**config.mk**
```make
export PLATFORM = asap7
export DESIGN_NAME = bus_rr_arbiter_flat
export DESIGN_NICKNAME = d
export VERILOG_FILES = /design/src/rtl/bus_pkg.sv /design/src/rtl/bus_rr_arbiter_if.sv /design/src/rtl/rr_pick.sv /design/src/rtl/bus_rr_arbiter.sv /design/src/flat_wrapper.sv
export SDC_FILE = /design/constraint.sdc
export NUM_CORES = 1
export LEC_CHECK = 0
export BUFFER_PORTS_ARGS = -buffer_cell BUFx4_ASAP7_75t_R
export CELL_PAD_IN_SITES_DETAIL_PLACEMENT = 1
export CELL_PAD_IN_SITES_GLOBAL_PLACEMENT = 1
export CORE_AREA = 1 1 20.3 20.5
export CORNER = WC
export DETAILED_ROUTE_END_ITERATION = 7
export DIE_AREA = 0 0 21.3 21.5
export PLACE_DENSITY = 0.79
export SYNTH_ARGS = -nofsm -noshare
export SYNTH_HDL_FRONTEND = slang
export SYNTH_SLANG_ARGS = --single-unit
```
**constraint.sdc**
```tcl
# times in ps, capacitances in fF
create_clock -name clk -period 1800 [get_ports clk]
set_input_delay 360 -clock clk [delete_from_list [all_inputs] [get_ports clk]]
set_output_delay 360 -clock clk [all_outputs]
set_load 0.5 [all_outputs]
```
**src/rtl/bus_pkg.sv**
```systemverilog
// rtl/bus_pkg.sv - shared bus constants, master indices and arbiter state type
package bus_pkg;

  localparam int BUS_W = 32;

  // Fixed master slots on the shared bus; new masters take the next index.
  localparam int BUS_ICACHE = 0;
  localparam int BUS_DCACHE = 1;
  localparam int BUS_DMA    = 2;

  typedef enum logic [1:0] {
    ST_IDLE    = 2'd0,
    ST_GRANT   = 2'd1,
    ST_RELEASE = 2'd2
  } arb_state_e;

endpackage

```
**src/rtl/bus_rr_arbiter_if.sv**
```systemverilog
// rtl/bus_rr_arbiter_if.sv - shared system bus signal bundle between masters and the arbiter
// Ports (by modport):
//   slave  : arbiter side - takes requests, master buses and bus_ready;
//            drives grants, muxed bus, owner/busy/timeout_err
//   master : requester side - the mirror image
interface bus_rr_arbiter_if
  import bus_pkg::*;
#(
  parameter int NREQ = 8
);

  logic [NREQ-1:0]       bus_req;
  logic [NREQ-1:0]       bus_ack;
  logic [BUS_W*NREQ-1:0] m_addr;
  logic [BUS_W*NREQ-1:0] m_wdata;
  logic [NREQ-1:0]       m_rd;
  logic [NREQ-1:0]       m_wr;
  logic [BUS_W-1:0]      bus_addr;
  logic [BUS_W-1:0]      bus_wdata;
  logic                  bus_rd;
  logic                  bus_wr;
  logic                  bus_ready;
  logic [2:0]            owner;
  logic                  busy;
  logic                  timeout_err;

  modport slave (
    input  bus_req, m_addr, m_wdata, m_rd, m_wr, bus_ready,
    output bus_ack, bus_addr, bus_wdata, bus_rd, bus_wr, owner, busy, timeout_err
  );

  modport master (
    output bus_req, m_addr, m_wdata, m_rd, m_wr, bus_ready,
    input  bus_ack, bus_addr, bus_wdata, bus_rd, bus_wr, owner, busy, timeout_err
  );

endinterface

```
**src/rtl/rr_pick.sv**
```systemverilog
// rtl/rr_pick.sv - rotating-priority encoder: first set request searching upward from last+1
// Ports:
//   req   in  NREQ  eligible requests
//   last  in  3     index of the most recent winner
//   valid out 1     any request set
//   idx   out 3     winning index (upper bits 0 when NREQ<8)
module rr_pick #(
  parameter int NREQ = 8
) (
  input  logic [NREQ-1:0] req,
  input  logic [2:0]      last,
  output logic            valid,
  output logic [2:0]      idx
);

  int w_best;

  // Each requester's distance from last+1 (mod NREQ); the smallest distance wins.
  always_comb begin
    valid  = 1'b0;
    idx    = '0;
    w_best = NREQ;
    for (int i = 0; i < NREQ; i++) begin
      if (req[i] && (((i - int'(last) - 1 + 2 * NREQ) % NREQ) < w_best)) begin
        w_best = (i - int'(last) - 1 + 2 * NREQ) % NREQ;
        valid  = 1'b1;
        idx    = 3'(i);
      end
    end
  end

endmodule

```
**src/rtl/bus_rr_arbiter.sv**
```systemverilog
// rtl/bus_rr_arbiter.sv - registered round-robin bus arbiter with owner mux and grant watchdog
// Ports:
//   clk   in  system clock
//   Nrst  in  asynchronous active-low reset
//   bif   slave modport of bus_rr_arbiter_if (requests, master buses, grants, muxed bus,
//         owner/busy status, one-cycle timeout_err pulse)
module bus_rr_arbiter
  import bus_pkg::*;
#(
  parameter int NREQ    = 8,
  parameter int TIMEOUT = 255
) (
  input logic             clk,
  input logic             Nrst,
  bus_rr_arbiter_if.slave bif
);

  arb_state_e       r_state;
  logic [NREQ-1:0]  r_ack;
  logic [NREQ-1:0]  r_mask;
  logic [2:0]       r_owner;
  logic [2:0]       r_last;
  logic             r_busy;
  logic             r_terr;
  logic [15:0]      r_wdog;

  logic             w_valid;
  logic [2:0]       w_idx;
  logic [NREQ-1:0]  w_elig;
  logic [NREQ-1:0]  w_win_oh;
  logic [NREQ-1:0]  w_own_oh;
  logic             w_own_req;
  logic             w_own_rd;
  logic             w_own_wr;
  logic [BUS_W-1:0] w_own_addr;
  logic [BUS_W-1:0] w_own_wdata;
  logic [15:0]      w_wdog_inc;
  logic             w_timeout;

  // Revoked masters stay out of arbitration until they drop their request.
  assign w_elig = bif.bus_req & ~r_mask;

  rr_pick #(.NREQ(NREQ)) u_pick (
    .req   (w_elig),
    .last  (r_last),
    .valid (w_valid),
    .idx   (w_idx)
  );

  always_comb begin
    w_win_oh    = '0;
    w_own_oh    = '0;
    w_own_req   = 1'b0;
    w_own_rd    = 1'b0;
    w_own_wr    = 1'b0;
    w_own_addr  = '0;
    w_own_wdata = '0;
    for (int i = 0; i < NREQ; i++) begin
      if (w_idx == 3'(i)) begin
        w_win_oh[i] = 1'b1;
      end
      if (r_owner == 3'(i)) begin
        w_own_oh[i] = 1'b1;
        w_own_req   = bif.bus_req[i];
        w_own_rd    = bif.m_rd[i];
        w_own_wr    = bif.m_wr[i];
        w_own_addr  = bif.m_addr[BUS_W*i +: BUS_W];
        w_own_wdata = bif.m_wdata[BUS_W*i +: BUS_W];
      end
    end
  end

  assign w_wdog_inc = r_wdog + 16'd1;
  assign w_timeout  = !bif.bus_ready && (w_wdog_inc == 16'(TIMEOUT));

  always_ff @(posedge clk or negedge Nrst) begin
    if (!Nrst) begin
      r_state <= ST_IDLE;
      r_ack   <= '0;
      r_mask  <= '0;
      r_owner <= '0;
      r_last  <= 3'(NREQ - 1);
      r_busy  <= 1'b0;
      r_terr  <= 1'b0;
      r_wdog  <= '0;
    end else begin
      r_terr <= 1'b0;
      r_mask <= r_mask & bif.bus_req;
      case (r_state)
        ST_IDLE: begin
          if (w_valid) begin
            r_ack   <= w_win_oh;
            r_owner <= w_idx;
            r_last  <= w_idx;
            r_busy  <= 1'b1;
            r_state <= ST_GRANT;
          end
        end
        ST_GRANT: begin
          // A request drop takes priority over the watchdog on the same edge.
          if (!w_own_req) begin
            r_ack   <= '0;
            r_busy  <= 1'b0;
            r_wdog  <= '0;
            r_state <= ST_RELEASE;
          end else if (w_timeout) begin
            r_ack   <= '0;
            r_busy  <= 1'b0;
            r_wdog  <= '0;
            r_terr  <= 1'b1;
            r_mask  <= (r_mask & bif.bus_req) | w_own_oh;
            r_state <= ST_RELEASE;
          end else begin
            r_wdog <= bif.bus_ready ? 16'd0 : w_wdog_inc;
          end
        end
        ST_RELEASE: begin
          r_wdog  <= '0;
          r_state <= ST_IDLE;
        end
        default: begin
          r_state <= ST_IDLE;
        end
      endcase
    end
  end

  assign bif.bus_ack     = r_ack;
  assign bif.owner       = r_owner;
  assign bif.busy        = r_busy;
  assign bif.timeout_err = r_terr;
  assign bif.bus_addr    = r_busy ? w_own_addr  : '0;
  assign bif.bus_wdata   = r_busy ? w_own_wdata : '0;
  assign bif.bus_rd      = r_busy & w_own_rd;
  assign bif.bus_wr      = r_busy & w_own_wr;

endmodule
```
**src/flat_wrapper.sv**
```systemverilog
// flat-port wrapper written by rule: the top's interface ports become plain ports
module bus_rr_arbiter_flat import bus_pkg::*;
#(
  parameter int NREQ    = 8,
  parameter int TIMEOUT = 255
)
  (clk, Nrst, bif_bus_req, bif_m_addr, bif_m_wdata, bif_m_rd, bif_m_wr, bif_bus_ready, bif_bus_ack, bif_bus_addr, bif_bus_wdata, bif_bus_rd, bif_bus_wr, bif_owner, bif_busy, bif_timeout_err);
  bus_rr_arbiter_if #(.NREQ(NREQ)) bif_i ();
  input logic clk;
  input logic Nrst;
  input wire logic [$bits(bif_i.bus_req)-1:0] bif_bus_req;
  input wire logic [$bits(bif_i.m_addr)-1:0] bif_m_addr;
  input wire logic [$bits(bif_i.m_wdata)-1:0] bif_m_wdata;
  input wire logic [$bits(bif_i.m_rd)-1:0] bif_m_rd;
  input wire logic [$bits(bif_i.m_wr)-1:0] bif_m_wr;
  input wire logic [$bits(bif_i.bus_ready)-1:0] bif_bus_ready;
  output wire logic [$bits(bif_i.bus_ack)-1:0] bif_bus_ack;
  output wire logic [$bits(bif_i.bus_addr)-1:0] bif_bus_addr;
  output wire logic [$bits(bif_i.bus_wdata)-1:0] bif_bus_wdata;
  output wire logic [$bits(bif_i.bus_rd)-1:0] bif_bus_rd;
  output wire logic [$bits(bif_i.bus_wr)-1:0] bif_bus_wr;
  output wire logic [$bits(bif_i.owner)-1:0] bif_owner;
  output wire logic [$bits(bif_i.busy)-1:0] bif_busy;
  output wire logic [$bits(bif_i.timeout_err)-1:0] bif_timeout_err;
  assign bif_i.bus_req = bif_bus_req;
  assign bif_i.m_addr = bif_m_addr;
  assign bif_i.m_wdata = bif_m_wdata;
  assign bif_i.m_rd = bif_m_rd;
  assign bif_i.m_wr = bif_m_wr;
  assign bif_i.bus_ready = bif_bus_ready;
  assign bif_bus_ack = bif_i.bus_ack;
  assign bif_bus_addr = bif_i.bus_addr;
  assign bif_bus_wdata = bif_i.bus_wdata;
  assign bif_bus_rd = bif_i.bus_rd;
  assign bif_bus_wr = bif_i.bus_wr;
  assign bif_owner = bif_i.owner;
  assign bif_busy = bif_i.busy;
  assign bif_timeout_err = bif_i.timeout_err;
  bus_rr_arbiter #(.NREQ(NREQ), .TIMEOUT(TIMEOUT)) u_core (.clk(clk), .Nrst(Nrst), .bif(bif_i));
endmodule
```
Word level (Yosys, flattened, before mapping)
Index checks and enable logic that the tools add are counted.
{"block": "word_totals", "in_bits": 539, "reg_bits": 42}
{"block": "classes", "n_addsub": 25, "reduce_logical": 26, "bitwise_logic": 14, "order_cmp": 8, "muxes": 102, "eq_ne": 19}
{"operator": "two-way mux 32 bit", "count": 25}
{"operator": "< comparator 4 x 32 -> 1 bit", "count": 7}
{"operator": "two-way mux 1 bit", "count": 55}
{"operator": "adder 5 x 6 -> 7 bit, second input constant", "count": 7}
{"operator": "two-way mux 16 bit", "count": 3}
{"operator": "two-way mux 8 bit", "count": 6}
{"operator": "subtractor 4 x 2 -> 5 bit, second input constant", "count": 7}
{"operator": "adder 32 x 6 -> 32 bit, second input constant", "count": 1}
{"operator": "one-hot mux 16 bit (2 select lines)", "count": 1}
{"operator": "subtractor 32 x 2 -> 32 bit, second input constant", "count": 1}
{"operator": "== test 3 bit, second input constant", "count": 8}
{"operator": "OR reduction 3 bit", "count": 8}
{"operator": "two-way mux 3 bit", "count": 6}
{"operator": "adder 16 x 1 -> 16 bit, second input constant", "count": 1}
{"operator": "bitwise AND 8 bit", "count": 2}
{"operator": "== test 16 x 8 -> 1 bit, second input constant", "count": 1}
{"operator": "one-hot mux 8 bit (2 select lines)", "count": 1}
{"operator": "subtractor 3 x 3 -> 4 bit, first input constant", "count": 4}
{"operator": "== test 3 x 2 -> 1 bit, second input constant", "count": 4}
{"operator": "bitwise AND 1 bit", "count": 10}
{"operator": "logical AND 1 bit", "count": 9}
{"operator": "inverter 8 bit", "count": 1}
{"operator": "OR 8 bit", "count": 1}
{"operator": "subtractor 1 x 3 -> 4 bit, first input constant", "count": 2}
{"operator": "other kinds (16)", "count": 23}

Depth between registers and ports, before layout
Gate-level depths: netlist (run 1).
{"block": "depth", "word_depth": 33, "ltp_mapped": 16, "mapped_depth_nobuf": 12}

By module
Synthesis (run 1) repeated with hierarchy kept, for this count alone.
{"block": "hier_totals", "cells_unflattened": 814, "area_unflattened_um2": 99.450}
{"mod": "bus_rr_arbiter", "cells_each": 680, "n_inst": 1, "area_per_inst_um2": 85.395}
{"mod": "rr_pick", "cells_each": 134, "n_inst": 1, "area_per_inst_um2": 14.055}

Worst setup path before layout (run 1)
OpenSTA, ideal clock, no wires.
{"block": "synth_path", "kind": "input port to flip-flop", "startpoint": "input port bif_bus_req[1]", "endpoint": "register u_core.r_ack[5] (netlist: u_core.bif.bus_ack[5])", "path_slack_ps": 748.2, "stages": 16, "t_arrival_ps": 1040.8, "required_ps": 1789.1, "path_cell_list": "BUFx6f AO22x2 OA211x2 OR3x1 AO32x1 BUFx3 OA31x2 OR2x2 AO21x2 AND3x1 AO22x2 OA33x2 AO221x1 BUFx6f AO32x1 BUFx3"}
{"block": "synth_via", "elab_chain_cells": 25, "elab_cells_between_ends": 49, "cone_classes": "6 x order compare; 3 x eq/ne; 31 x mux; 1 x bitwise; 8 x reduce/logical"}
{"item": "from (decl)", "line": "flat_wrapper.sv:11", "rtl": "input wire logic [$bits(bif_i.bus_req)-1:0] bif_bus_req;"}
{"item": "bitwise AND 8 bit", "line": "bus_rr_arbiter.sv:41", "rtl": "assign w_elig = bif.bus_req & ~r_mask;"}
{"item": "logical AND 1 bit", "line": "rr_pick.sv:24", "rtl": "if (req[i] && (((i - int'(last) - 1 + 2 * NREQ) % NREQ) < w_best)) begin"}
{"item": "two-way mux 32 bit", "line": "rr_pick.sv:24"}
{"item": "< comparator 4 x 32 -> 1 bit", "line": "rr_pick.sv:24"}
{"item": "logical AND 1 bit", "line": "rr_pick.sv:24"}
{"item": "two-way mux 32 bit", "line": "rr_pick.sv:24"}
{"item": "< comparator 4 x 32 -> 1 bit", "line": "rr_pick.sv:24"}
{"item": "logical AND 1 bit", "line": "rr_pick.sv:24"}
{"item": "[... 9 more ...]"}
{"item": "two-way mux 32 bit", "line": "rr_pick.sv:24"}
{"item": "< comparator 4 x 32 -> 1 bit", "line": "rr_pick.sv:24"}
{"item": "logical AND 1 bit", "line": "rr_pick.sv:24"}
{"item": "two-way mux 3 bit", "line": "rr_pick.sv:24"}
{"item": "== test 3 bit", "line": "bus_rr_arbiter.sv:59", "rtl": "if (w_idx == 3'(i)) begin"}
{"item": "two-way mux 1 bit", "line": "bus_rr_arbiter.sv:59"}
{"item": "two-way mux 8 bit", "line": "bus_rr_arbiter.sv:91", "rtl": "if (w_valid) begin"}
{"item": "one-hot mux 8 bit (2 select lines)", "line": "bus_rr_arbiter.sv:89", "rtl": "case (r_state)"}
{"item": "to (signal assigned)", "line": "bus_rr_arbiter.sv:92", "rtl": "r_ack <= w_win_oh;"}
{"item": "to (decl)", "line": "bus_rr_arbiter.sv:19", "rtl": "logic [NREQ-1:0] r_ack;"}
Several ways; a longest one is shown, not always the timed one. The select of a mux whose other input is x is not followed.
A chain may end at the register's enable or synchronous reset.

Worst setup path after layout (run 1)
{"block": "layout_path", "startpoint": "register u_core.r_owner[1] (netlist: u_core.bif.owner[1])", "endpoint": "output port bif_bus_wdata[8]"}
{"block": "layout_via", "elab_chain_cells": 10, "elab_cells_between_ends": 17, "cone_classes": "7 x eq/ne; 9 x mux; 1 x reduce/logical"}
{"item": "from (decl)", "line": "bus_rr_arbiter.sv:21", "rtl": "logic [2:0] r_owner;"}
{"item": "from (signal assigned)", "line": "bus_rr_arbiter.sv:93", "rtl": "r_owner <= w_idx;"}
{"item": "logical NOT 3 bit", "line": "bus_rr_arbiter.sv:62", "rtl": "if (r_owner == 3'(i)) begin"}
{"item": "two-way mux 32 bit (7 in series)", "line": "bus_rr_arbiter.sv:62"}
{"item": "two-way mux 32 bit *", "line": "bus_rr_arbiter.sv:62"}
{"item": "two-way mux 32 bit *", "line": "bus_rr_arbiter.sv:133", "rtl": "assign bif.bus_wdata = r_busy ? w_own_wdata : '0;"}
{"item": "to (decl)", "line": "flat_wrapper.sv:19", "rtl": "output wire logic [$bits(bif_i.bus_wdata)-1:0] bif_bus_wdata;"}
Mark *: on every way between the ends. The rest lies on a longest branch, timed or not.

==> results of run 1 <==
-- worst max-delay path, stage by stage, from the launching register on --
cell,delay [ps]
DFFASRHQNx1,153
INVx1,86
AND3x1,138
BUFx3,126
AO222x2,81
OR3x1,29
OA21x2,33
OA21x2,31
BUFx4,34
-- cells in the final DEF (no fill, tap or decap), drive strengths merged --
cell type    n
AND2        24
AND3        23
AND4         5
AND5         2
AO21        41
AO22        39
AO221       81
AO222       28
AO31         2
AO32       118
AOI21        3
AOI211       1
AOI22        7
AOI221       1
BUF        637
CKINVDC      1
DFFASRHQN   42
INV         42
NAND2       24
NOR2        15
NOR3         2
OA21       113
OA211       11
OA31         3
OA33         1
OAI21       19
OAI22        1
OR2         15
OR3         41
OR4          5
OR5          1
TIEHI       42
XNOR2        5
XOR2         2
-- logic make-up (layout without fill, tap and decap cells) --
family	Yosys count	after routing	synth area share (%)
AO/OA/AOI/OAI	469	469	58.2
buffers and inverters	148	680	10.1
XOR/XNOR	7	7	1.14
other	1	42	0.0444
AND/OR/NAND/NOR	157	157	14.4
flip-flops	42	42	16.1
-- per-stage QoR --
step	cells	hold WS [ps]	instance area (sq um)
2_1_floorplan	865	79.5	100
3_3_place_gp	1531	84.5	161
3_5_place_dp	1531	84.7	161
4_1_cts	1539	84.6	162
5_1_grt	1539	87.5	162
6_report	1539	85.2	162
-- area by class of cell --
| type | instances | area [sq um] |
|---|---|---|
| flip-flops and latches | 42 | 15.9 |
| fillers | 2520 | 207 |
| tie cells | 42 | 1.84 |
| clock buffers | 7 | 0.919 |
| repair buffers | 630 | 64.0 |
| multi-input cells | 633 | 72.7 |
| well taps | 142 | 4.14 |
| clock inverters | 1 | 0.321 |
| inverters | 42 | 1.90 |
-- power breakdown --
group | total (mW) | switching, mW | internal (mW)
sequential | 0.0286 | 0.00745 | 0.0210
clock | 0.0160 | 0.00801 | 0.00792
combinational | 0.348 | 0.152 | 0.194
-- sequential cells by signal, indices dropped and copies added (netlist names) --
signal and flops:
u_core.bif.owner 3, u_core.r_state 2, u_core.r_mask 8, u_core.r_last 3, u_core.bif.timeout_err 1, u_core.bif.busy 1
u_core.r_wdog 16, u_core.bif.bus_ack 8
-- how the worst max path moves through the flow --
stage / to / slack, ps / startpoint
3_3_place_gp: u_core.bif.bus_ack[1] / 694 / bif_bus_req[1]
2_1_floorplan: u_core.bif.bus_ack[5] / 748 / bif_bus_req[1]
4_1_cts: bif_bus_wdata[8] / 635 / u_core.bif.owner[1]
5_1_grt: bif_bus_wdata[8] / 610 / u_core.bif.owner[1]
3_5_place_dp: u_core.bif.bus_ack[4] / 684 / bif_bus_req[1]
6_report: bif_bus_wdata[8] / 614 / u_core.bif.owner[1]
-- per-layer routing --
metal,vias to the layer above,share of wire (%)
M1,4539,-
M4,455,20
M6,0,0
M5,0,11
M3,1526,38
M7,-,0
M2,6982,31
==> results.toml, run 1 <==
[outcome]
run_status = "completed"

[job]
max_cap_viol_count = 0

[logic_synthesis]
synth_cells = 824
share_of_synthesized_flip_flops_with_an_asynchronous_set_or_reset_pct = 100
synth_cell_type_count = 38
synth.top_cells.by_count = "AO32x1 (118), OA21x2 (113), BUFx2 (94), AO221x1 (81)"
synth-seq-area-share_pct = 16.1
netlist.area_leader.share_pct = 16.1
syn_area_sq_um = 98.6
ys_warn_count = 1
synth.most_common_cell = "AO32x1"
synth_area_per_cell_sq_um = 0.120
synth.area.top_cells = "DFFASRHQNx1 (16%), AO32x1 (14%), AO221x1 (12%)"
yosys_register_bits = 42
yosys.area.top_type = "DFFASRHQNx1"
synth_flop_cell = "DFFASRHQNx1"

[place]
detailedPlacementHpwl_mm = 5.16
io_buffer_count = 617
place_ws_ps = 684
routabilityCongestion = 0.651

[hold_path]
worstHoldPathCells = 1
whs_endpoint = "u_core.bif.bus_ack[7]"
hold_path.startpoint = "u_core.bif.bus_ack[7]"
worst_min_path_class = "flip-flop to flip-flop"

[sta]
setup_total_negative_slack_ps = 0
finalHoldViolCount = 0
maxSlewViolCount = 0
setup_viol_count_final = 0
min_tclk_post_route_ps = 1186
tightest_slew_ps = 274
fin_ws_ps = 614
max_freq_mhz = 843
post-route-period-util_pct = 65.9
maxSlewHeadroom_pct = 14.4
rsz0062_at_grt = "false"
finalClockSkew_ps = 5.61

[finish]
n_antenna_cell = 0
fin_util_pct = 43.9
drive_gt1_share_pct = 60.8
area_delta_synth_final_pct = 64.1
nets = 1935

[clocking]
worstSkewPairLatency_ps = 85
postCtsSetupRepairBufs = 0
numClockSinks = 42
htree_levels = 2
clk_path_buf_depth = 2
cts-root-buf = "BUFx4"
number_of_buffers_inserted_for_hold_repair_after_clock_tree_synthesis = 0
cts_tree = "done"
clk_transition_reported_paths_ps = 41
number_of_resized_instances_in_the_post_cts_repair_step = 0
number_of_buffers_added_by_the_clock_tree_synthesis_step = 5

[route]
drt.antenna.violating_nets = 0
dr_total_vias = 13500
vias_cell = 8.77
wirelength_m2_mm = 1.93
drc = 0
drt-wirelength-per-cell_um = 4.11
drt-pass1-iter-count = 5
drt_iter0_markers = 470
m4_wirelength_mm = 1.28
detailroute.wirelength.m3_mm = 2.41
wirelength_mm = 6.33

[setup_path]
critical_path.reg2reg.endpoint = "u_core.bif.bus_ack[4]"
startpoint_types = "flip-flop"
crit_arrival_ps = 826
timing.critical_path.fanout_max = 50
reg2reg_from = "u_core.r_last[2]"
reg2reg_setup_slack_ps = 897
critical_path.endpoint_type = "output port"
r2r.worst_path.cells = 12
worst-endpoint-required_ps = 1440
worst-setup-path-type = "flip-flop to output port"

[floorplanning]
coreArea_sq_um = 369
initial_utilization_pct = 26.8
chipHeight_um = 21.5
ioPinCount = 618
row_count = 71
dieArea_sq_um = 458
die-width_um = 21.3

[power_and_ir_drop]
power_per_standard_cell_area_nw_per_um2 = 2420
ir_drop_uv = 798
leakage_nw = 2090
totalPowerFinal_mw = 0.392

[global_routing]
number_of_global_route_vias_before_repair = 12200
global_route_hottest_layer = "M2"
grtUsagem3_pct = 25.8
total_routing_resource_utilization_after_global_routing_pct = 15.7
groute.layer.m4.usage_pct = 11.7
gr-usage-m2_pct = 31.8
grt_first_pass_wirelength_mm = 8.52
maximum_number_of_pins_on_one_net_before_global_route_repair = 60
overflow = 0
Power figures use the tool's default switching activity.
==> run 2, diff against run 1 <==
PLACE_DENSITY = 0.82   (was 0.79)
clock period = 1020 ps   (was 1800 ps; I/O delays follow)
==> run 2 against run 1 <==
Effect of this change: via count decreased by 0.66%; global-route usage decreased by 0.69 points; flip-flop and latch count unchanged; first-iteration DRC count increased by 0.64%; non-clock buffer count increased by 3; combinational power increased by 76%; clock-buffer cell count unchanged; core utilization decreased by 0.063 points; cell area decreased by 0.14%; clock skew decreased by 0.26 ps; critical endpoint is now bif_bus_wdata[31]; largest power group unchanged.
==> results.toml, run 2 (same netlist as run 1, synthesis figures left out) <==
[floorplanning]
initial_utilization_pct = 26.8
row_count = 71
chipHeight_um = 21.5
coreArea_sq_um = 369
die-width_um = 21.3
ioPinCount = 618
dieArea_sq_um = 458

[setup_path]
critical_path.endpoint_type = "output port"
worst-setup-path-type = "flip-flop to output port"
r2r.worst_path.cells = 12
startpoint_types = "flip-flop"
worst-path-buf-inv = 3
reg2reg_setup_slack_ps = 134
critPathSlowestCell = "DFFASRHQNx1"
worstSetupPathDepth = 8
cell_breakdown_of_the_critical_path = "INVx1 -> AND3x1 -> BUFx5 -> AO222x2 -> OR3x1 -> OA21x2 -> OA21x2 -> BUFx4"
crit_top_cell = "OA21x2"
path_delay_family = "buffers and inverters"
worst-endpoint-required_ps = 816
crit_arrival_ps = 706
timing.critical_path.fanout_max = 65
timing.critical_path.slowest_cell_delay_ps = 143

[sta]
finalClockSkew_ps = 5.35
min_tclk_post_route_ps = 910
rsz0062_at_grt = "false"
fin_ws_ps = 110
maxSlewHeadroom_pct = 5.78
finalHoldViolCount = 0
tightest_slew_ps = 302
maxSlewViolCount = 0
setup_viol_count_final = 0
post-route-period-util_pct = 89.2
max_freq_mhz = 1100
setup_total_negative_slack_ps = 0

[job]
max_cap_viol_count = 0

[finish]
area_delta_synth_final_pct = 63.9
drive_gt1_share_pct = 60.9
layout.cells.most_common_list = "BUFx4 (622), AO32x1 (118), OA21x2 (113), AO221x1 (81)"
n_antenna_cell = 0
nets = 1938
layout.cells.most_common = "BUFx4"
layout.filler_cells = 2475
largest_reg_flops = 16
regMostFlops = "u_core.r_wdog"

[route]
drt.antenna.violating_nets = 0
drt_iter0_markers = 473
wirelength_mm = 6.02
wirelength_m2_mm = 1.87
drc = 0
m4_wirelength_mm = 1.08
drt-pass1-iter-count = 6
dr_total_vias = 13400
vias_cell = 8.70
drt-wirelength-per-cell_um = 3.91
detailroute.wirelength.m3_mm = 2.43

[clocking]
cts_tree = "done"
worstSkewPairLatency_ps = 82
numClockSinks = 42
number_of_resized_instances_in_the_post_cts_repair_step = 0
clk_path_buf_depth = 2
number_of_buffers_inserted_for_hold_repair_after_clock_tree_synthesis = 0
number_of_buffers_added_by_the_clock_tree_synthesis_step = 5
cts-root-buf = "BUFx4"
clk_transition_reported_paths_ps = 33
postCtsSetupRepairBufs = 0
htree_levels = 2

[hold_path]
worst_min_path_class = "flip-flop to flip-flop"
worstHoldPathCells = 1

[global_routing]
grt_first_pass_wirelength_mm = 8.25
total_routing_resource_utilization_after_global_routing_pct = 15.0
number_of_global_route_vias_before_repair = 12100
maximum_number_of_pins_on_one_net_before_global_route_repair = 68
overflow = 0

[power_and_ir_drop]
totalPowerFinal_mw = 0.682
leakage_nw = 2090
ir_drop_uv = 1410
power_per_standard_cell_area_nw_per_um2 = 4220

[place]
routabilityCongestion = 0.631
detailedPlacementHpwl_mm = 4.89
place_ws_ps = 65.8
io_buffer_count = 617

[outcome]
run_status = "completed"
==> run 2: per-stage QoR <==
step | util (%) | instance area, sq um | cells | hold WS, ps
global placement | 43.7 | 161 | 1534 | 84.9
global route | 43.8 | 162 | 1541 | 87.4
finish | 43.8 | 162 | 1541 | 84.0
detailed placement | 43.7 | 161 | 1534 | 83.9
floorplan | - | 100 | 865 | 79.5
CTS | 43.8 | 162 | 1541 | 84.0
==> run 2: per-layer routing <==
metal | track usage [%] | vias to the layer above
M7 | 0 | -
M6 | 0 | 2
M5 | 8.26 | 2
M4 | 8.89 | 453
M3 | 26.3 | 1526
M2 | 31.0 | 6886
M1 | - | 4544
==> run 2: worst reg2reg max path, stage by stage (launching register included) <==
cell         delay (ps)
DFFASRHQNx1         166
NAND2x1              68
OA211x2              76
OR3x1                60
AO32x1               75
AOI22x1              37
AO21x2               57
NAND2x1              30
AO221x1              53
AOI21x1              31
OA33x2               45
AO221x1              97
AO32x1               65
==> run 2: worst paths after layout <==
| path | from | end |
|---|---|---|
| worst max-delay path | u_core.bif.owner[1] | bif_bus_wdata[31] |
| worst min-delay path | u_core.bif.bus_ack[7] | u_core.bif.bus_ack[7] |
| worst max register to register | u_core.r_last[1] | u_core.bif.bus_ack[4] |
| worst min register to register | u_core.bif.bus_ack[7] | u_core.bif.bus_ack[7] |
| max in group asynchronous | Nrst | u_core.r_last[2] |
| min in group asynchronous | Nrst | u_core.r_wdog[7] |
==> run 2: power by group <==
part           switching [mW]  leakage, nW  internal [mW]
Clock                  0.0118         10.1        0.00844
Sequential             0.0127         82.7         0.0372
Combinational           0.267         2000          0.343
==> run 2: layout make-up <==
cell class | count | area (sq um) | area share (%)
well taps | 142 | 4.14 | 2.56
inverters | 42 | 1.90 | 1.17
multi-input cells | 633 | 72.7 | 45.0
repair buffers | 633 | 64.4 | 39.9
clock buffers | 7 | 0.656 | 0.406
tie cells | 42 | 1.84 | 1.14
flip-flops and latches | 42 | 15.9 | 9.85
